This run uses the IHP SG13G2 PDK with a modified .lib file. The gates' delay, capacitance and power values were changed, so the results differ from those of the original IHP SG13G2. The other PDK files (.lef, .gds, wire RC) are unchanged.

===== src/rtl/taillight_sequencer.sv =====
// taillight_sequencer: Thunderbird-style taillight controller for three LEDs per side.
// Ports:
//   in_clock      system clock, rising edge
//   reset_n       asynchronous active-low reset
//   turn_left     left turn switch (asynchronous level)
//   turn_right    right turn switch (asynchronous level)
//   hazard        hazard switch (asynchronous level)
//   brake         brake switch (asynchronous level)
//   lights_left   left LEDs, bit0 innermost
//   lights_right  right LEDs, bit0 innermost
//   phase         current state code
module taillight_sequencer #(
    parameter int DIV_COUNT = 20000000
) (
    input  logic       in_clock,
    input  logic       reset_n,
    input  logic       turn_left,
    input  logic       turn_right,
    input  logic       hazard,
    input  logic       brake,
    output logic [2:0] lights_left,
    output logic [2:0] lights_right,
    output logic [3:0] phase
);
    localparam int CNT_W = $clog2(DIV_COUNT);

    typedef enum logic [3:0] {
        IDLE   = 4'd0,
        L1     = 4'd1,
        L2     = 4'd2,
        L3     = 4'd3,
        R1     = 4'd4,
        R2     = 4'd5,
        R3     = 4'd6,
        HZ_ON  = 4'd7,
        HZ_OFF = 4'd8
    } state_t;

    state_t           state, state_next;
    logic [3:0]       sync_a, sync_b;
    logic [CNT_W-1:0] count;
    logic             tl, tr, hz, bk, tick, req_haz, req_left, req_right;
    logic [2:0]       left_next, right_next;

    assign {bk, hz, tr, tl} = sync_b;
    assign req_haz   = hz | (tl & tr);
    assign req_left  = ~req_haz & tl;
    assign req_right = ~req_haz & tr;
    assign tick      = count == CNT_W'(DIV_COUNT - 1);

    always_ff @(posedge in_clock or negedge reset_n) begin
        if (!reset_n) begin
            sync_a       <= '0;
            sync_b       <= '0;
            count        <= '0;
            state        <= IDLE;
            lights_left  <= '0;
            lights_right <= '0;
            phase        <= '0;
        end else begin
            sync_a       <= {brake, hazard, turn_right, turn_left};
            sync_b       <= sync_a;
            // restart the prescaler on leaving IDLE so the first step is full length
            count        <= (state == IDLE && state_next != IDLE) || tick ? '0 : count + 1'b1;
            state        <= state_next;
            lights_left  <= left_next;
            lights_right <= right_next;
            phase        <= state_next;
        end
    end

    always_comb begin
        state_next = state;
        case (state)
            IDLE:   state_next = req_haz ? HZ_ON : req_left ? L1 : req_right ? R1 : IDLE;
            L1:     if (tick) state_next = req_haz ? HZ_ON : req_left ? L2 : IDLE;
            L2:     if (tick) state_next = req_haz ? HZ_ON : req_left ? L3 : IDLE;
            R1:     if (tick) state_next = req_haz ? HZ_ON : req_right ? R2 : IDLE;
            R2:     if (tick) state_next = req_haz ? HZ_ON : req_right ? R3 : IDLE;
            L3, R3: if (tick) state_next = req_haz ? HZ_ON : IDLE;
            HZ_ON:  if (tick) state_next = HZ_OFF;
            HZ_OFF: if (tick) state_next = req_haz ? HZ_ON : IDLE;
            default: state_next = IDLE;
        endcase
    end

    // outputs are registered from the next state so they change with the state register
    always_comb begin
        left_next  = bk ? 3'b111 : 3'b000;
        right_next = bk ? 3'b111 : 3'b000;
        case (state_next)
            L1:     left_next  = 3'b001;
            L2:     left_next  = 3'b011;
            L3:     left_next  = 3'b111;
            R1:     right_next = 3'b001;
            R2:     right_next = 3'b011;
            R3:     right_next = 3'b111;
            HZ_ON:  {left_next, right_next} = 6'b111111;
            HZ_OFF: {left_next, right_next} = 6'b000000;
            default: ;
        endcase
    end
endmodule


===== config.mk =====
export PLATFORM = ihp-sg13g2
export DESIGN_NAME = taillight_sequencer
export DESIGN_NICKNAME = d
export VERILOG_FILES = /design/src/rtl/taillight_sequencer.sv
export SDC_FILE = /design/constraint.sdc
export NUM_CORES = 1
export LEC_CHECK = 0
export BUFFER_PORTS_ARGS = -buffer_cell sg13g2_buf_2
export CAP_MARGIN = 40
export CORE_MARGIN = 24
export CORE_UTILIZATION = 64
export CTS_CLUSTER_DIAMETER = 50
export CTS_CLUSTER_SIZE = 5
export DETAILED_ROUTE_END_ITERATION = 10
export LIB_FILES = /design/modified/sg13g2_stdcell_typ_1p20V_25C.lib
export PLACE_DENSITY = 0.92
export RECOVER_POWER = 25
export REMOVE_ABC_BUFFERS = 1
export SLEW_MARGIN = 0
export SYNTH_ARGS = -nofsm -noshare
export SYNTH_HDL_FRONTEND = slang
export SYNTH_SLANG_ARGS = --single-unit

===== constraint.sdc =====
create_clock -name in_clock -period 3 [get_ports in_clock]
set_input_delay 0.15 -clock in_clock [delete_from_list [all_inputs] [get_ports in_clock]]
set_output_delay 0.15 -clock in_clock [all_outputs]
set_load 0.01 [all_outputs]

===== ihp-sg13g2_excerpts/config.mk =====
# Some lines of ihp-sg13g2/config.mk
# The design's config.mk overrides what is set with ?=.
export DONT_USE_CELLS += \
sg13g2_lgcp_1 \
sg13g2_sighold \
sg13g2_slgcp_1 \
sg13g2_dfrbp_2
export MIN_ROUTING_LAYER    ?= Metal2
export MAX_ROUTING_LAYER    ?= Metal5

===== ihp-sg13g2_excerpts/tech.lef =====
# Some lines of ihp-sg13g2/lef/sg13g2_tech.lef
LAYER Metal2
  TYPE ROUTING ;
  DIRECTION VERTICAL ;
  PITCH 0.48 ;
  WIDTH 0.20 ;
END Metal2
LAYER Metal3
  TYPE ROUTING ;
  DIRECTION HORIZONTAL ;
  PITCH 0.42 ;
  WIDTH 0.20 ;
END Metal3
LAYER Metal4
  TYPE ROUTING ;
  DIRECTION VERTICAL ;
  PITCH 0.48 ;
  WIDTH 0.20 ;
END Metal4
LAYER Metal5
  TYPE ROUTING ;
  DIRECTION HORIZONTAL ;
  PITCH 0.42 ;
  WIDTH 0.20 ;
END Metal5
# Some lines of ihp-sg13g2/lef/sg13g2_stdcell.lef
SITE CoreSite
  CLASS CORE ;
  SIZE 0.48 BY 3.78 ;
END CoreSite

===== ihp-sg13g2_excerpts/setRC.tcl =====
# Some lines of ihp-sg13g2/setRC.tcl
# Resistance in kohm and capacitance in pF, per um of wire. Final timing uses extracted values instead.
set_layer_rc -layer Metal2 -resistance 2.53519E-03 -capacitance 1.69121E-04
set_layer_rc -layer Metal3 -resistance 1.54329E-03 -capacitance 1.82832E-04
set_layer_rc -layer Metal4 -resistance 6.31424E-04 -capacitance 1.66454E-04
set_layer_rc -layer Metal5 -resistance 6.84051E-04 -capacitance 8.57431E-05
set_wire_rc -signal -resistance 2.07259E-03 -capacitance 1.73072E-04
set_wire_rc -clock -resistance 2.48603E-03 -capacitance 1.44812E-04

===== ihp-sg13g2_excerpts/modified/cells.lib =====
/* modified .lib (not the original values) */
/* An excerpt, not the whole library; the values are the modified ones that the flow read. It holds,
   for a selection of cell families, the type with the most total area after synthesis of the first
   run. Some cells of the worst setup path after layout of the first run are included. Delay tables
   are given for some arcs of that path, cut to the rows and columns near its slews and loads. Of an
   arc's conditions, only those that set its delay on the path are kept. The other tables are
   samples, cut to their first index points. Everything else is left out. */
/* /design/modified/sg13g2_stdcell_typ_1p20V_25C.lib (modified) */
library (sg13g2_stdcell_typ_1p20V_25C) {
  delay_model : table_lookup;
  capacitive_load_unit (1,pf);
  leakage_power_unit : "1pW";
  time_unit : "1ns";
  voltage_unit : "1V";
  input_threshold_pct_fall : 50;
  input_threshold_pct_rise : 50;
  nom_voltage : 1.2;
  output_threshold_pct_fall : 50;
  output_threshold_pct_rise : 50;
  slew_lower_threshold_pct_fall : 20;
  slew_lower_threshold_pct_rise : 20;
  slew_upper_threshold_pct_fall : 80;
  slew_upper_threshold_pct_rise : 80;
  power_lut_template (POWER_7x7ds1) {
    variable_1 : input_transition_time;
    variable_2 : total_output_net_capacitance;
  }
  lu_table_template (TIMING_DELAY_7x7ds1) {
    variable_1 : input_net_transition;
    variable_2 : total_output_net_capacitance;
  }
  power_lut_template (passive_POWER_7x1ds1) {
    variable_1 : input_transition_time;
  }
  cell (sg13g2_a21o_1) {
    area : 12.7008;
    pin (X) {
      direction : "output";
      function : "((A1*A2)+B1)";
      timing () {
        related_pin : "A2";
        timing_sense : positive_unate;
        timing_type : combinational;
        when : "!B1";
        cell_fall (TIMING_DELAY_7x7ds1) {
          index_1 ("0.0186, 0.0966, 0.174");
          index_2 ("0.001, 0.0234, 0.039");
          values ( \
            "0.110608, 0.181536, 0.221334", \
            "0.144984, 0.216636, 0.256366", \
            "0.168908, 0.242074, 0.28213" \
          );
        }
      }
    }
    pin (A1) {
      direction : "input";
      capacitance : 0.00304369;
    }
    pin (A2) {
      direction : "input";
      capacitance : 0.00314422;
    }
    pin (B1) {
      direction : "input";
      capacitance : 0.00294743;
    }
  }
  cell (sg13g2_a21oi_1) {
    area : 9.072;
    cell_leakage_power : 179.729;
    pin (Y) {
      direction : "output";
      function : "!((A1*A2)+B1)";
    }
    pin (A1) {
      direction : "input";
      capacitance : 0.00337559;
    }
    pin (A2) {
      direction : "input";
      capacitance : 0.00341543;
    }
    pin (B1) {
      direction : "input";
      capacitance : 0.00322368;
    }
  }
  cell (sg13g2_a221oi_1) {
    area : 14.5152;
    pin (Y) {
      direction : "output";
      function : "!((A1*A2)+(B1*B2)+C1)";
      timing () {
        related_pin : "B1";
        timing_sense : negative_unate;
        timing_type : combinational;
        when : "(A1 * !A2 * B2 * !C1)";
        cell_rise (TIMING_DELAY_7x7ds1) {
          index_1 ("0.0186, 0.0966");
          index_2 ("0.001, 0.0234, 0.039, 0.0648");
          values ( \
            "0.104979, 0.325855, 0.477166, 0.72704", \
            "0.134316, 0.358545, 0.510512, 0.761066" \
          );
        }
      }
    }
    pin (A1) {
      direction : "input";
      capacitance : 0.00332254;
    }
    pin (A2) {
      direction : "input";
      capacitance : 0.00336277;
    }
    pin (B1) {
      direction : "input";
      capacitance : 0.00327547;
    }
    pin (B2) {
      direction : "input";
      capacitance : 0.00338306;
    }
    pin (C1) {
      direction : "input";
      capacitance : 0.00319861;
    }
  }
  cell (sg13g2_and2_1) {
    area : 9.072;
    cell_leakage_power : 183.021;
    pin (X) {
      direction : "output";
      function : "(A*B)";
      timing () {
        related_pin : "A";
        timing_sense : positive_unate;
        timing_type : combinational;
        cell_rise (TIMING_DELAY_7x7ds1) {
          index_1 ("0.0186, 0.0966");
          index_2 ("0.001, 0.0234");
          values ( \
            "0.0497231, 0.101311", \
            "0.0738654, 0.126184" \
          );
        }
      }
    }
    pin (A) {
      direction : "input";
      capacitance : 0.00211032;
    }
    pin (B) {
      direction : "input";
      capacitance : 0.00210498;
    }
  }
  cell (sg13g2_buf_1) {
    area : 7.2576;
    cell_leakage_power : 246.007;
    pin (X) {
      direction : "output";
      function : "A";
      timing () {
        related_pin : "A";
        timing_sense : positive_unate;
        timing_type : combinational;
        cell_rise (TIMING_DELAY_7x7ds1) {
          index_1 ("0.0186, 0.0966, 0.174");
          index_2 ("0.001, 0.0234");
          values ( \
            "0.0387667, 0.0899457", \
            "0.06472, 0.116398", \
            "0.0809546, 0.133208" \
          );
        }
      }
    }
    pin (A) {
      direction : "input";
      capacitance : 0.0028066;
    }
  }
  cell (sg13g2_dfrbpq_1) {
    area : 48.9888;
    cell_leakage_power : 663.671;
    pin (Q) {
      direction : "output";
      function : "IQ";
      timing () {
        related_pin : "CLK";
        timing_sense : non_unate;
        timing_type : rising_edge;
        cell_rise (TIMING_DELAY_7x7ds1) {
          index_1 ("0.0186, 0.0966, 0.174");
          index_2 ("0.001, 0.0234");
          values ( \
            "0.139118, 0.197185", \
            "0.172556, 0.231135", \
            "0.195401, 0.253873" \
          );
        }
      }
    }
    pin (CLK) {
      direction : "input";
      capacitance : 0.00224344;
      internal_power () {
        rise_power (passive_POWER_7x1ds1) {
          index_1 ("0.0186, 0.0966");
          values ( \
            "0.0125934, 0.012153" \
          );
        }
      }
    }
    pin (D) {
      direction : "input";
      capacitance : 0.00114989;
    }
    pin (RESET_B) {
      direction : "input";
      capacitance : 0.00412019;
    }
    ff (IQ,IQN) {
      clear : "RESET_B'";
      clocked_on : "CLK";
      next_state : "D";
    }
  }
  cell (sg13g2_inv_1) {
    area : 5.4432;
    cell_leakage_power : 118.446;
    pin (Y) {
      direction : "output";
      function : "!(A)";
      timing () {
        related_pin : "A";
        timing_sense : negative_unate;
        timing_type : combinational;
        cell_rise (TIMING_DELAY_7x7ds1) {
          index_1 ("0.0186, 0.0966");
          index_2 ("0.001, 0.0234");
          values ( \
            "0.0158348, 0.0653706", \
            "0.0306717, 0.0980818" \
          );
        }
      }
    }
    pin (A) {
      direction : "input";
      capacitance : 0.00318287;
    }
  }
  cell (sg13g2_mux2_1) {
    area : 18.144;
    cell_leakage_power : 487.751;
    pin (X) {
      direction : "output";
      function : "(!S*A0)+(S*A1)";
      timing () {
        related_pin : "S";
        timing_sense : negative_unate;
        timing_type : combinational;
        when : "(A0 * !A1)";
        cell_fall (TIMING_DELAY_7x7ds1) {
          index_1 ("0.3294, 0.6408");
          index_2 ("0.001, 0.0234, 0.039");
          values ( \
            "0.261825, 0.339023, 0.381491", \
            "0.314048, 0.391274, 0.433854" \
          );
        }
      }
    }
    pin (A0) {
      direction : "input";
      capacitance : 0.00336447;
    }
    pin (A1) {
      direction : "input";
      capacitance : 0.00349038;
    }
    pin (S) {
      direction : "input";
      capacitance : 0.00611088;
    }
  }
  cell (sg13g2_nand2_1) {
    area : 7.2576;
    cell_leakage_power : 165.741;
    pin (Y) {
      direction : "output";
      function : "!(A*B)";
    }
    pin (A) {
      direction : "input";
      capacitance : 0.0032611;
    }
    pin (B) {
      direction : "input";
      capacitance : 0.00336528;
    }
  }
  cell (sg13g2_nand3_1) {
    area : 9.072;
    pin (Y) {
      direction : "output";
      function : "!(A*B*C)";
      timing () {
        related_pin : "C";
        timing_sense : negative_unate;
        timing_type : combinational;
        cell_fall (TIMING_DELAY_7x7ds1) {
          index_1 ("0.0186, 0.0966");
          index_2 ("0.001, 0.0234, 0.039");
          values ( \
            "0.0405773, 0.136684, 0.202665", \
            "0.058854, 0.158872, 0.225206" \
          );
        }
      }
    }
    pin (A) {
      direction : "input";
      capacitance : 0.00325414;
    }
    pin (B) {
      direction : "input";
      capacitance : 0.00340072;
    }
    pin (C) {
      direction : "input";
      capacitance : 0.00336646;
    }
  }
  cell (sg13g2_nor2_1) {
    area : 7.2576;
    cell_leakage_power : 86.2404;
    pin (Y) {
      direction : "output";
      function : "!(A+B)";
      timing () {
        related_pin : "A";
        timing_sense : negative_unate;
        timing_type : combinational;
        cell_rise (TIMING_DELAY_7x7ds1) {
          index_1 ("0.0186, 0.0966");
          index_2 ("0.001, 0.0234");
          values ( \
            "0.0461427, 0.190209", \
            "0.0721717, 0.224444" \
          );
        }
      }
      internal_power () {
        related_pin : "B";
        rise_power (POWER_7x7ds1) {
          index_1 ("0.0186, 0.0966, 0.174");
          index_2 ("0.001, 0.0234");
          values ( \
            "0.00206115, 0.00244667", \
            "0.00198418, 0.00221294", \
            "0.00212636, 0.00219253" \
          );
        }
      }
    }
    pin (A) {
      direction : "input";
      capacitance : 0.00258458;
    }
    pin (B) {
      direction : "input";
      capacitance : 0.0024812;
    }
  }
  cell (sg13g2_o21ai_1) {
    area : 9.072;
    cell_leakage_power : 198.825;
    pin (Y) {
      direction : "output";
      function : "!((A1+A2)*B1)";
      timing () {
        related_pin : "A1";
        timing_sense : negative_unate;
        timing_type : combinational;
        cell_rise (TIMING_DELAY_7x7ds1) {
          index_1 ("0.0186, 0.0966");
          index_2 ("0.001, 0.0234, 0.039");
          values ( \
            "0.0494627, 0.165484, 0.244928", \
            "0.0705577, 0.189464, 0.269117" \
          );
        }
      }
    }
    pin (A1) {
      direction : "input";
      capacitance : 0.00340527;
    }
    pin (A2) {
      direction : "input";
      capacitance : 0.00337401;
    }
    pin (B1) {
      direction : "input";
      capacitance : 0.00324173;
    }
  }
  cell (sg13g2_or3_2) {
    area : 14.5152;
    pin (X) {
      direction : "output";
      function : "(A+B+C)";
      timing () {
        related_pin : "C";
        timing_sense : positive_unate;
        timing_type : combinational;
        cell_fall (TIMING_DELAY_7x7ds1) {
          index_1 ("0.0186, 0.0966, 0.174");
          index_2 ("0.001, 0.0468, 0.078");
          values ( \
            "0.160394, 0.2597, 0.30443", \
            "0.192849, 0.291947, 0.337043", \
            "0.222483, 0.32252, 0.367304" \
          );
        }
      }
    }
    pin (A) {
      direction : "input";
      capacitance : 0.0029994;
    }
    pin (B) {
      direction : "input";
      capacitance : 0.00292499;
    }
    pin (C) {
      direction : "input";
      capacitance : 0.00278018;
    }
  }
  cell (sg13g2_or4_1) {
    area : 14.5152;
    cell_leakage_power : 182.44;
    pin (X) {
      direction : "output";
      function : "(A+B+C+D)";
    }
    pin (A) {
      direction : "input";
      capacitance : 0.00300191;
    }
    pin (B) {
      direction : "input";
      capacitance : 0.00289669;
    }
    pin (C) {
      direction : "input";
      capacitance : 0.00285869;
    }
    pin (D) {
      direction : "input";
      capacitance : 0.00276346;
    }
  }
  cell (sg13g2_xor2_1) {
    area : 14.5152;
    cell_leakage_power : 225.477;
    pin (X) {
      direction : "output";
      function : "(A^B)";
      timing () {
        related_pin : "A";
        timing_sense : non_unate;
        timing_type : combinational;
        cell_rise (TIMING_DELAY_7x7ds1) {
          index_1 ("0.0186, 0.0966, 0.174");
          index_2 ("0.001, 0.0234");
          values ( \
            "0.0416956, 0.135374", \
            "0.0620111, 0.158875", \
            "0.0744435, 0.178657" \
          );
        }
      }
      internal_power () {
        related_pin : "B";
        rise_power (POWER_7x7ds1) {
          index_1 ("0.0186, 0.0966, 0.174");
          index_2 ("0.001, 0.0234");
          values ( \
            "0.00556616, 0.00523819", \
            "0.0050203, 0.00497681", \
            "0.00489838, 0.00491497" \
          );
        }
      }
    }
    pin (A) {
      direction : "input";
      capacitance : 0.00654961;
    }
    pin (B) {
      direction : "input";
      capacitance : 0.0058546;
    }
  }
}

(results with the modified .lib)
Word-level counts from Yosys, hierarchy flattened
Cells that the tools add are included.

cells by class
  add/subtract/negate cells = 1
  bitwise logic cells = 5
  reductions and logical operators = 7
  eq/ne operators = 17
  multiplexer cells = 23

operators with widths
  cell                   number
  $mux 3                 11
  $eq 4x3->1 const B     8
  $pmux 4 s7             1
  $add 25x1->25 const B  1
  $eq 25x25->1 const B   1
  $mux 25                1
  $mux 4                 6
  $pmux 3 s4             2
  $eq 4x2->1 const B     4
  $eq 4x1->1 const B     2
  $eq 4x4->1 const B     2
  $logic_not 4->1        1
  $mux 2                 2
  $reduce_bool 4->1      1
  $reduce_or 2->1        2
  $and 1x1->1            3
  $reduce_or 3->1        1
  $logic_and 1x1->1      1
  $logic_or 1x1->1       1
  $not 1->1              1
  $or 1x1->1             1

word-level totals
  output and inout port bits = 10
  input bits = 6
  logic and storage cells = 59
  flip-flop bits (word level) = 43

Longest topological paths before layout
Gate-level depths: netlist of the first run.

  word-level depth = 12
  mapped depth = 8
  gate-level depth less buffers = 6

Least setup slack after synthesis of the first run
No wires, ideal clock.

  path kind = flip-flop to flip-flop
  start = register count[0]
  end = register lights_right[1]
  data arrival time = 1,517 ps
  library setup time = 110 ps
  buffers on the path = 0
  cell stages (with the launch flop) = 7
  required time = 2,890 ps
  slack = 1,373 ps
  path through = dfrbpq_1 -> nand3_1 -> or3_2 -> or4_1 -> a21o_1 -> a221oi_1 -> mux2_1

on the way
  longest elaborated chain between the ends = 6

RTL lines
  what                            line  text
  start, declared                 41    logic [CNT_W-1:0] count;
  start signal, assigned          64    count <= (state == IDLE && state_next != IDLE) || tick ? '0 : count + 1'b1;
  $eq 25x25->1 *                  49    assign tick = count == CNT_W'(DIV_COUNT - 1);
  $mux 4 (tied with other cells)  76    L1: if (tick) state_next = req_haz ? HZ_ON : req_left ? L2 : IDLE;
  $pmux 4 s7 *                    74    case (state)
  $eq 4x3->1                      91    case (state_next)
  $reduce_or 2->1 (no line)       --
  $pmux 3 s4 *                    91
  via right_next[1]               43    logic [2:0] left_next, right_next;
  end signal, assigned            67    lights_right <= right_next;
  end, declared                   22    output logic [2:0] lights_right,

Mark *: on every way through the listed nets, which the timed path passes. The rest lies on a longest branch.

Final worst setup path of the first run
  start = register count[0]
  end = register lights_right[2]

The elaborated chain is that of the path after synthesis.

Cells and area after synthesis of the first run, for the excerpt's cell types
instances and area
  cell type         number  total area (um^2)
  dfrbpq_1          43      2,106.5
  nor2_1            40      290.3
  xor2_1            14      203.2
  nand2_1           19      137.9
  mux2_1            6       108.9
  nand3_1           11      99.8
  o21ai_1           10      90.7
  a21oi_1           9       81.6
  inv_1             12      65.3
  a21o_1            4       50.8
  buf_1             7       50.8
  a221oi_1          3       43.5
  or4_1             3       43.5
  and2_1            4       36.3
  or3_2             1       14.5
  other types (12)  46      529.7
  total             232     3,953.5

Worst setup path after layout of the first run, arc by arc
Loads are pin plus wire capacitance. Wire resistance can move a delay away from a plain table lookup.

launch
  path kind = flip-flop to flip-flop
  clock arrival at the launching flip-flop = 0.1762 ns

arcs
  cell type  pins      edges         input wire delay (ns)  input transition (ns)  fanout  output load (pF)  arc delay (ns)
  dfrbpq_1   CLK -> Q  rise -> rise  0.0000                 0.0308                 5       0.0229            0.2010
  nand3_1    C -> Y    rise -> fall  0.0002                 0.0885                 5       0.0225            0.1525
  or3_2      C -> X    fall -> fall  0.0001                 0.1454                 4       0.0194            0.2515
  or4_1      B -> X    fall -> fall  0.0002                 0.0718                 5       0.0251            0.3169
  a21o_1     A2 -> X   fall -> fall  0.0002                 0.1186                 1       0.0057            0.1668
  a221oi_1   B1 -> Y   fall -> rise  0.0001                 0.0385                 4       0.0256            0.3550
  mux2_1     S -> X    rise -> fall  0.0003                 0.4085                 1       0.0036            0.2840

at the end point
  data arrival time = 1.9052 ns
  required time = 3.0718 ns
  slack = 1.1666 ns

(results with the modified .lib)
==> run metrics, run 1 <==
Initial DRT Pass Iterations=4; Switching Fraction=approximately 17%; Tot GR Track Use=~5.4%; Residual DRC=0; switching power total=around 0.23 mW; leakage power=around 170 nW; MaxCap Viol Count=0; vias per inst=approximately 6.2; Area Overhead vs Synth=9.04%; crit path time final=about 1.8 ns; Synth top area share=~53%; Crit. End Element=flip-flop; compound-gate portion of the synthesized area=7.57%; Layout Skew=0.00297 ns; part of the power in combinational logic=10.4%; Num CTS Buffers=9; H-tree depth=3; Crit-path slowest cell=a221oi_1; post-synthesis mux area share=around 3.3%; initial antenna violation count=0; Seq pwr share=about three quarters; CP max FO=5; Area after DPL=about 4100 sq um; first-pass GRT wire length=9770 um; I/O pin count=16; Tap Count=0; CTS tree=done; cell area after synthesis=just under 4000 sq um; post-CTS sizing=0; RSZ-0062 raised after global routing=no; Primary FF master, synth=dfrbpq_1; fraction of layout cells with a size suffix above 1=under 10%; Clock transition at path regs=around 0.030 ns; WP data arrival=1.91 ns; Internal=1.12 mW; fillcell total=270; drt first-iter violations=75; Critical Path RT=3.07 ns; Pwr Density=~310 nW/um^2; Levels on crit path=6; Clk Latency, worst-skew pair=approximately 0.18 ns; height of the chip=127 um; Core Area=5910 sq um; HPWL Detailed=roughly 4600 um; Clock Tree Root=buf_4; Largest stage delay, worst path=about 0.35 ns; worst reg-to-reg path cell count=6; Crit path buffers/inverters=0; post-synthesis sequential area ratio=between 50 and 60%; worst-path cell chain=nand3_1 > or3_2 > or4_1 > a21o_1 > a221oi_1 > mux2_1; Die X=approximately 130 um; clock share of power=15.6%; Worst Hold Class=input pin to flip-flop; total power=roughly 1.3 mW; final hold vios=0; CP startpoint=count[0]; worst vdd rail ir drop=3800 uV; Ys Warns=1; most area-hungry cell type in the Yosys netlist=dfrbpq_1; max-fanout violation count=0; number of global-route vias before repair=approximately 1700; final wirelength=a little under 6000 um; Overflow after GRT=0; worst reg2reg setup slack=1.17 ns; Post-CTS Repair Setup Buffers=0; via count=roughly 1700; fmax=around 0.55 GHz; Distinct cells, synth=27; largest net degree at the start of global routing=9; Mean Syn Cell Area=between 15 and 20 sq um; Slew Viols, Final=0; post-synthesis xor/xnor area fraction=under 10%; Post-Syn Instances=around 230; reg-to-reg critical path endpoint=lights_right[2]; Synth area leaders=dfrbpq_1 53%, nor2_1 7.3%, xor2_1 5.1%; post-route clock period utilization=61.1%; Worst Setup EP=lights_right[2]; Setup-failing EPs final=0; register bit total from synthesis=43; Final ANT Viol Nets=0; Post-CTS Hold Buffers=0; Top delay family on crit path=simple AND/OR/NAND/NOR gates; RR Startpoint=count[0]; final instance area=between 4000 and 5000 sq um; outcome=finished, final reports clean; crit path kind=flip-flop to flip-flop; setup TNS=0 ns; Clock Sinks=43; Initial Utilization=around two thirds; Setup crit start kind=flip-flop; port buffer count=15; combinational family with the most area after synthesis=simple AND/OR/NAND/NOR gates; wire per inst=between 20 and 25 um; DIE AREA=16000 sq um; RD Place Congestion=between 0.5 and 0.6; Row Count=20; Worst Tran Pin Value=around 0.54 ns; n_diodes=0; final net count=~270; Max-slew headroom=roughly four fifths; post-synthesis simple-gate area fraction=between 20% and 30%; deepest clock path buffer count=2
## cell usage in the layout (no fill, tap or decap), types with 2 or more instances in the layout
master,netlist,layout
and3_1,2,2
and2_1,4,4
nor2b_1,3,3
nand4_1,8,8
nor4_1,5,5
dfrbpq_1,43,43
nand2_1,19,19
a21o_1,4,4
a22oi_1,3,3
xnor2_1,11,11
nor2_1,40,40
or2_1,4,4
xor2_1,14,14
o21ai_1,10,10
nor3_1,6,6
a221oi_1,3,3
mux2_1,6,6
nand3_1,11,11
inv_1,12,12
buf_2,1,14
buf_4,0,9
buf_1,7,22
a21oi_1,9,9
or4_1,3,3
## kinds of logic (layout without fill, tap and decap cells)
family,Yosys count,after routing
DFF,43,43
buffers and inverters,20,57
muxes,7,7
xor gates and xnor gates,25,25
and+or+nand+nor,108,108
AOI/OAI and AO/OA,29,29
## power by group through the flow
stage | registers, mW | logic (mW) | clock network [mW]
after floorplan | 1.00 | 0.0918 | 0
after global placement | 1.00 | 0.134 | 0
after detailed placement | 1.00 | 0.138 | 0
after CTS | 0.996 | 0.141 | 0.218
after global routing | 1.00 | 0.158 | 0.240
final | 0.997 | 0.140 | 0.210
## flip-flops by register name (all words and copies together) (netlist names)
| name | flops |
|---|---|
| count | 25 |
| state | 4 |
| sync_a | 4 |
| sync_b | 4 |
| lights_left | 3 |
| lights_right | 3 |
## synth_stat cells, drive strengths merged (5+ instances only)
library cell  instances
a21oi                 9
nor4                  5
xor2                 14
mux2                  7
dfrbpq               43
inv                  12
nor3                  6
xnor2                11
o21ai                10
nand2                19
nand4                 8
nand3                11
nor2                 40
buf                   8
## worst reg2reg max path, delay by kind of cell (launching register included)
kind | cells | stage delay [ns]
AND/OR/NAND/NOR | 3 | 0.72
multiplexers | 1 | 0.28
flip-flops | 1 | 0.20
AO/OA/AOI/OAI | 2 | 0.53
## area by class of cell
cell class	instances	area (sq um)	area share, %
Sequential cell	43	2110	48.9
Multi-Input combinational cell	169	1720	39.9
Timing Repair Buffer	31	250	5.81
Clock buffer	14	167	3.87
Inverter	12	65.3	1.52
## routing by layer
| metal | share of wire (%) | global-route usage, % | vias up | wire [um] |
|---|---|---|---|---|
| Metal1 | - | - | 898 | - |
| Metal5 | 0.15 | 0 | - | 9 |
| Metal4 | 2.8 | 0.176 | 2 | 166 |
| Metal3 | 42 | 7.77 | 39 | 2450 |
| Metal2 | 55 | 14.7 | 738 | 3230 |
## per-stage QoR
stage	setup slack [ns]	hold WS (ns)	util, %	cells
3_3_place_gp	1.29	0.162	70.1	255
2_1_floorplan	1.12	0.162	-	224
3_5_place_dp	1.16	0.163	70.1	255
5_1_grt	0.994	0.0201	72.9	269
6_report	1.17	0.0438	72.9	269
4_1_cts	1.16	0.0349	72.9	269
## how the worst min path moves through the flow
stage | from | endpoint | slack [ns] | depth (start not counted)
final | brake | sync_a[3] | 0.04 | 1
after global routing | turn_left | sync_a[0] | 0.02 | 1
after CTS | turn_left | sync_a[0] | 0.03 | 1
after detailed placement | sync_a[3] | sync_b[3] | 0.16 | 0
after global placement | sync_a[2] | sync_b[2] | 0.16 | 0
after floorplan | sync_a[0] | sync_b[0] | 0.16 | 0
Power figures use the tool's default switching activity.
==> run 2: changes to the inputs <==
Settings changed: CORE_UTILIZATION 64 to 53, PLACE_DENSITY 0.92 to 0.82.
Clock period 3 ns to 1.48 ns, I/O delays scaled along.
(results with the modified .lib)
==> run 2 against run 1 <==
Die area rose by 13%. Critical endpoint is now lights_right[1]. Cell count rose by 5.6%. Wire length rose by 0.91%. Clock skew rose by 0.0015 ns. Combinational power rose by 120%. Critical path depth rose by 1. Clock-buffer cell count did not move. Largest power group unchanged. Final area rose by 3.9%. Via count rose by 2.0%. First-iteration DRC count rose by 43%.
==> run metrics, run 2 (synthesis gave the netlist of run 1 again) <==
Residual DRC=0 (unchanged); first-pass GRT wire length=10100 um (+3.7%); worst vdd rail ir drop=5100 uV (+34%); deepest clock path buffer count=2 (unchanged); Setup crit start kind=flip-flop; drt first-iter violations=107 (+43%); final wirelength=5910 um (+0.91%); total power=2.76 mW (+100%); outcome=finished, final reports clean; switching power total=0.476 mW (+110%); largest net degree at the start of global routing=9 (unchanged); Max-slew headroom=84.9% (+6.5 points); commonest non-fill, non-tap cell in the layout=dfrbpq_1; Placed Cells=264 (+3.5%); Crit. End Element=flip-flop; Row Count=22 (+10%); Crit-path slowest cell=or4_1; Metal3 wire len=2530 um (+3.3%); Seq pwr share=72.9% (-1.1 points); vias per inst=6.02 (-3.4%); H-tree depth=3 (unchanged); fraction of layout cells with a size suffix above 1=10.9% (+1.6 points); max-fanout violation count=0 (unchanged); number of global-route vias before repair=1776 (+7.3%); post-route clock period utilization=95.2% (+34 points); CP max FO=4 (-1); Clock transition at path regs=0.03 ns (about the same); Setup-failing EPs final=0 (unchanged); Switching Fraction=17.2% (+0.33 points); DIE AREA=18100 sq um (+13%); Initial Utilization=55.3% (-12 points); Reg with most FFs=count; WL Metal4=211 um (+27%); WP data arrival=1.48 ns (-0.43 ns); CTS tree=done; initial antenna violation count=0 (unchanged); Core Area=7150 sq um (+21%); Core Util, Final=62.7% (-10 points); Worst Tran Pin Value=0.379 ns (-0.162 ns); Clk Latency, worst-skew pair=0.18 ns (about the same); Hold WS=0.170 ns (+0.126 ns); Overflow after GRT=0 (unchanged); via count=1711 (+2.0%); fmax=0.710 GHz (+30%); Largest stage delay, worst path=0.27 ns (-0.08 ns); Non-Filler Instances=284 (+5.6%); Layout Skew=0.00442 ns (+0.00145 ns); setup TNS=0 ns (unchanged); Largest register FFs=25 (unchanged); port buffer count=15 (unchanged); Tot GR Track Use=4.96% (-0.48 points); Die X=134 um (+6.1%); leakage power=267 nW (+56%); Tap Count=0 (unchanged); Critical Path RT=1.55 ns (-1.52 ns); Final ANT Viol Nets=0 (unchanged); MaxCap Viol Count=0 (unchanged); Clock Sinks=43 (unchanged); I/O pin count=16 (unchanged); Clock Tree Root=buf_4; clock share of power=15.7% (about the same); final hold vios=0 (unchanged); Slew Viols, Final=0 (unchanged); wire per inst=20.8 um (-4.4%); part of the power in combinational logic=11.4% (+1.0 points); worst-path cell chain=nor4_2 > nand4_1 > or4_1 > a21o_1 > a221oi_1 > buf_2 > mux2_1; final net count=287 (+5.5%); WL Metal2=3160 um (-2.0%); Internal=2.28 mW (+100%); Num CTS Buffers=9 (unchanged); n_diodes=0 (unchanged); Pwr Density=616 nW/um^2 (+97%); HPWL Detailed=4470 um (-2.0%); commonest cells after routing, fill and taps aside=41 x dfrbpq_1, 40 x nor2_1, 31 x buf_1; crit path kind=flip-flop to flip-flop; Initial DRT Pass Iterations=4 (unchanged); Worst Hold Class=flip-flop to flip-flop; Area Overhead vs Synth=13.3%; RD Place Congestion=0.489 (-3.9%); height of the chip=134 um (+6.1%); crit path time final=1.41 ns (-0.425 ns)
## run 2: final timing paths
path,start,end,slack [ns],cells past startpoint
worst max-delay path,count[22],lights_right[1],0.07,7
worst min-delay path,sync_a[3],sync_b[3],0.17,0
worst max register to register,count[22],lights_right[1],0.07,7
worst min register to register,sync_a[3],sync_b[3],0.17,0
max in group asynchronous,reset_n,count[23],1.01,3
min in group asynchronous,reset_n,count[19],0.18,1
## run 2: critical path: cells and delay by family, from the launching register on
kind / cells / cell delay [ns]
AOI/OAI and AO/OA: 2 / 0.29
buffers and inverters: 1 / 0.11
DFF: 1 / 0.19
muxes: 1 / 0.18
and+or+nand+nor: 3 / 0.53
## run 2: power by group through the flow
stage	logic, mW	clock network [mW]	registers [mW]
6_report	0.314	0.434	2.01
5_1_grt	0.364	0.500	2.02
4_1_cts	0.314	0.448	2.01
3_5_place_dp	0.303	0	2.03
3_3_place_gp	0.296	0	2.02
2_1_floorplan	0.186	0	2.03
## run 2: cell type report
type                       instances  area [sq um]
clock buffer                      14           167
fill                             361          2670
inverter                          12          65.3
multi-input combinational        169          1740
sequential                        43          2110
timing repair buffer              46           399
## run 2: timing repair
action                                 4_1_cts  5_1_grt
setup endpoints to repair                    0        3
hold buffers                                 4        0
setup buffers                                0        2
gates resized for setup                      0        6
endpoints found under the hold margin        4        0
## run 2: layer usage
metal   part of all wire [%]  vias up  global-route usage [%]
Metal5                     0        -                       0
Metal3                    43       41                    7.71
Metal1                     -      925                       -
Metal2                    54      745                    12.7
Metal4                   3.6        0                       0
## run 2: metrics by stage
step	worst slack, ns	cell area [sq um]
CTS	0.0192	4440
global placement	0.0596	4210
global route	-0.00818	4480
detailed placement	0.0303	4210
floorplan	-0.404	3890
finish	0.0715	4480
==> run 3: changes to the inputs <==
Settings changed: ABC_AREA from default to 1, CORE_UTILIZATION 53 to 54, PLACE_DENSITY 0.82 to 0.83.
(results with the modified .lib)
==> run 3 against run 2 <==
Clock skew fell by 0.00077 ns. Setup slack got worse by 0.048 ns. Cell count rose by 29%. Hold slack got worse by 0.11 ns. Combinational power rose to 3.1 times the previous value. Clock power barely moved. Wire length rose by 14%. Via count rose by 16%. Sequential share of layout area fell by 3.9 points. Power rose by 32%. Synthesized cell count rose by 24%.
==> run metrics, run 3 <==
outcome=finished, final reports clean; register bit total from synthesis=43 (unchanged); Hold WS=0.0616 ns (-0.108 ns); crit path time final=1.46 ns (+0.0485 ns); final wirelength=6730 um (+14%); Placed Cells=321 (+22%); Initial Utilization=57.2% (+1.9 points); count leader, synth=inv_1; Largest register FFs=25 (unchanged); WP data arrival=1.53 ns (+0.05 ns); register area=2120 sq um (+0.26%); vias per inst=5.43 (-9.9%); Non-Filler Instances=366 (+29%); final instance area=4890 sq um (+9.2%); final net count=369 (+29%); Global Route Metal2 Usage=12.7% (about the same); Clock Sinks=43 (unchanged); HPWL Detailed=4780 um (+7.1%); worst reg2reg setup slack=0.02 ns (-0.05 ns); Global Route Metal3 Usage=7.70% (-0.015 points); Metal3 wire len=2750 um (+8.4%); Distinct cells, synth=21 (-22%); Synth area leaders=dfrbpq_1 51%, nand2_1 9.2%, nand3_1 9.2%; first-pass GRT wire length=10500 um (+3.8%); Post-Syn Instances=288 (+24%); RD Place Congestion=0.461 (-5.8%); max-fanout violation count=0 (unchanged); Tot GR Track Use=5.03% (+0.067 points); via count=1986 (+16%); Slew Viols, Final=0 (unchanged); worst vdd rail ir drop=9030 uV (+77%); post-synthesis sequential area ratio=50.7% (-2.6 points); worst-path cell chain=nand3_1 > buf_1 > nor2b_2 > nand4_1 > nor2_2 > buf_2 > nand2_2 > inv_2 > nand2_2 > nor2_2 > nand3_1 > nor2b_1 > xor2_1 > nand3_1 > inv_1; Ys Warns=1 (unchanged); Largest stage delay, worst path=0.18 ns (-0.09 ns); fillcell total=346 (-4.2%); area of the multi-input gates=1650 sq um (-5.0%); post-route clock period utilization=98.4% (+3.3 points); Residual DRC=0 (unchanged); Crit-path slowest cell=dfrbpq_2; Mean Syn Cell Area=14.4 sq um (-15%); commonest cells after routing, fill and taps aside=64 x inv_1, 52 x nand2_1, 48 x buf_1; setup TNS=0 ns (unchanged); Max-slew headroom=90.5% (+5.7 points); Core Util, Final=67.3% (+4.6 points); Clock transition at path regs=0.03 ns (about the same); final hold vios=0 (unchanged); Initial DRT Pass Iterations=4 (unchanged); deepest clock path buffer count=2 (unchanged); Pwr Density=742 nW/um^2 (+20%); WL Metal4=299 um (+42%); cell area after synthesis=4160 sq um (+5.2%); crit path kind=flip-flop to flip-flop; commonest cells in the netlist=66 x inv_1, 53 x nand2_1, 43 x dfrbpq_1; worst reg-to-reg path cell count=15 (+8); fraction of layout cells with a size suffix above 1=14.5% (+3.6 points); height of the chip=136 um (+1.0%); DIE AREA=18400 sq um (+2.1%); Reg with most FFs=count; Worst Setup EP=count[17]; Area after DPL=4390 sq um (+4.4%); Worst Hold Class=input pin to async pin; Synth top area share=50.7% (-2.6 points); Tap Count=0 (unchanged); Worst Tran Pin Value=0.238 ns (-0.142 ns); Primary FF master, synth=dfrbpq_1; Critical Path RT=1.55 ns (about the same); Area Overhead vs Synth=17.6%; port buffer count=15 (unchanged); CTS tree=done; n_diodes=0 (unchanged); RSZ-0062 raised after global routing=yes; Clk Latency, worst-skew pair=0.17 ns (about the same); WL Metal2=3690 um (+17%); drt first-iter violations=130 (+21%); H-tree depth=3 (unchanged); Setup crit start kind=flip-flop; Overflow after GRT=0 (unchanged); Crit. End Element=flip-flop; reg-to-reg critical path endpoint=count[17]; largest net degree at the start of global routing=9 (unchanged); Num CTS Buffers=9 (unchanged); pre-CTS setup slack=-0.0342 ns (-0.0645 ns); CP max FO=5 (+1); RR Startpoint=count[0]; leakage power=258 nW (-3.1%); total power=3.63 mW (+32%); Final ANT Viol Nets=0 (unchanged); gr busiest metal=Metal2; Setup-failing EPs final=0 (unchanged); most area-hungry cell type in the Yosys netlist=dfrbpq_1; Layout Skew=0.00364 ns (-0.000774 ns); Clock Tree Root=buf_4; wire per inst=18.4 um (-12%); Core Area=7260 sq um (+1.7%); CP startpoint=count[0]; I/O pin count=16 (unchanged); Die X=136 um (+1.0%); fmax=0.686 GHz (-3.3%); number of global-route vias before repair=1902 (+7.1%); Metal4 Usage GRT=0.331% (+0.33 points); most common cell type on the critical path=nand3_1; commonest non-fill, non-tap cell in the layout=inv_1; initial antenna violation count=0 (unchanged); final worst slack=0.0230 ns (-0.0485 ns); Row Count=22 (unchanged); MaxCap Viol Count=0 (unchanged)
-- run 3: metal layers --
metal   up-vias  share of wire (%)
Metal5        -                  0
Metal4        0                4.4
Metal3       45                 41
Metal2      867                 55
Metal1     1074                  -
-- run 3: cells by family (layout without fill, tap and decap cells) --
| logic type | Yosys count | in the layout | synth area share, % |
|---|---|---|---|
| xor gates and xnor gates | 20 | 20 | 6.98 |
| DFF | 43 | 43 | 50.7 |
| AOI/OAI and AO/OA | 9 | 9 | 1.96 |
| buffers and inverters | 71 | 149 | 10.3 |
| and+or+nand+nor | 145 | 145 | 30.1 |
-- run 3: worst min-delay path by stage --
stage / start / to / slack [ns]
5_1_grt: reset_n / lights_right[1] / 0.05
4_1_cts: reset_n / lights_right[1] / 0.04
3_5_place_dp: brake / sync_a[3] / 0.15
3_3_place_gp: hazard / sync_a[2] / 0.15
2_1_floorplan: turn_left / sync_a[0] / 0.10
6_report: reset_n / lights_right[1] / 0.06
-- run 3: layout make-up --
cell class | instances | area share, %
inverters | 67 | 7.57
repair buffers | 68 | 12.0
flip-flops and latches | 43 | 43.3
clock buffers | 14 | 3.41
multi-input cells | 174 | 33.7
-- run 3: where the power goes --
group	internal, mW	switching, mW
clock network	0.193	0.242
registers	2.12	0.0882
logic	0.413	0.572
-- run 3: worst max-delay path: cells and delay by family, from the launching register on --
kind	cells	cell delay, ns
xor gates and xnor gates	1	0.09
buffers and inverters	4	0.22
DFF	1	0.18
and+or+nand+nor	10	0.87
-- run 3: repair_timing --
action                                  in CTS  in global routing
resized for setup                            2                 16
cloned                                       0                  0
endpoints found under the setup margin      17                 28
pin swaps                                    2                  7
endpoints found under the hold margin        4                  0
setup buffers                               13                 15
hold buffers                                 4                  0
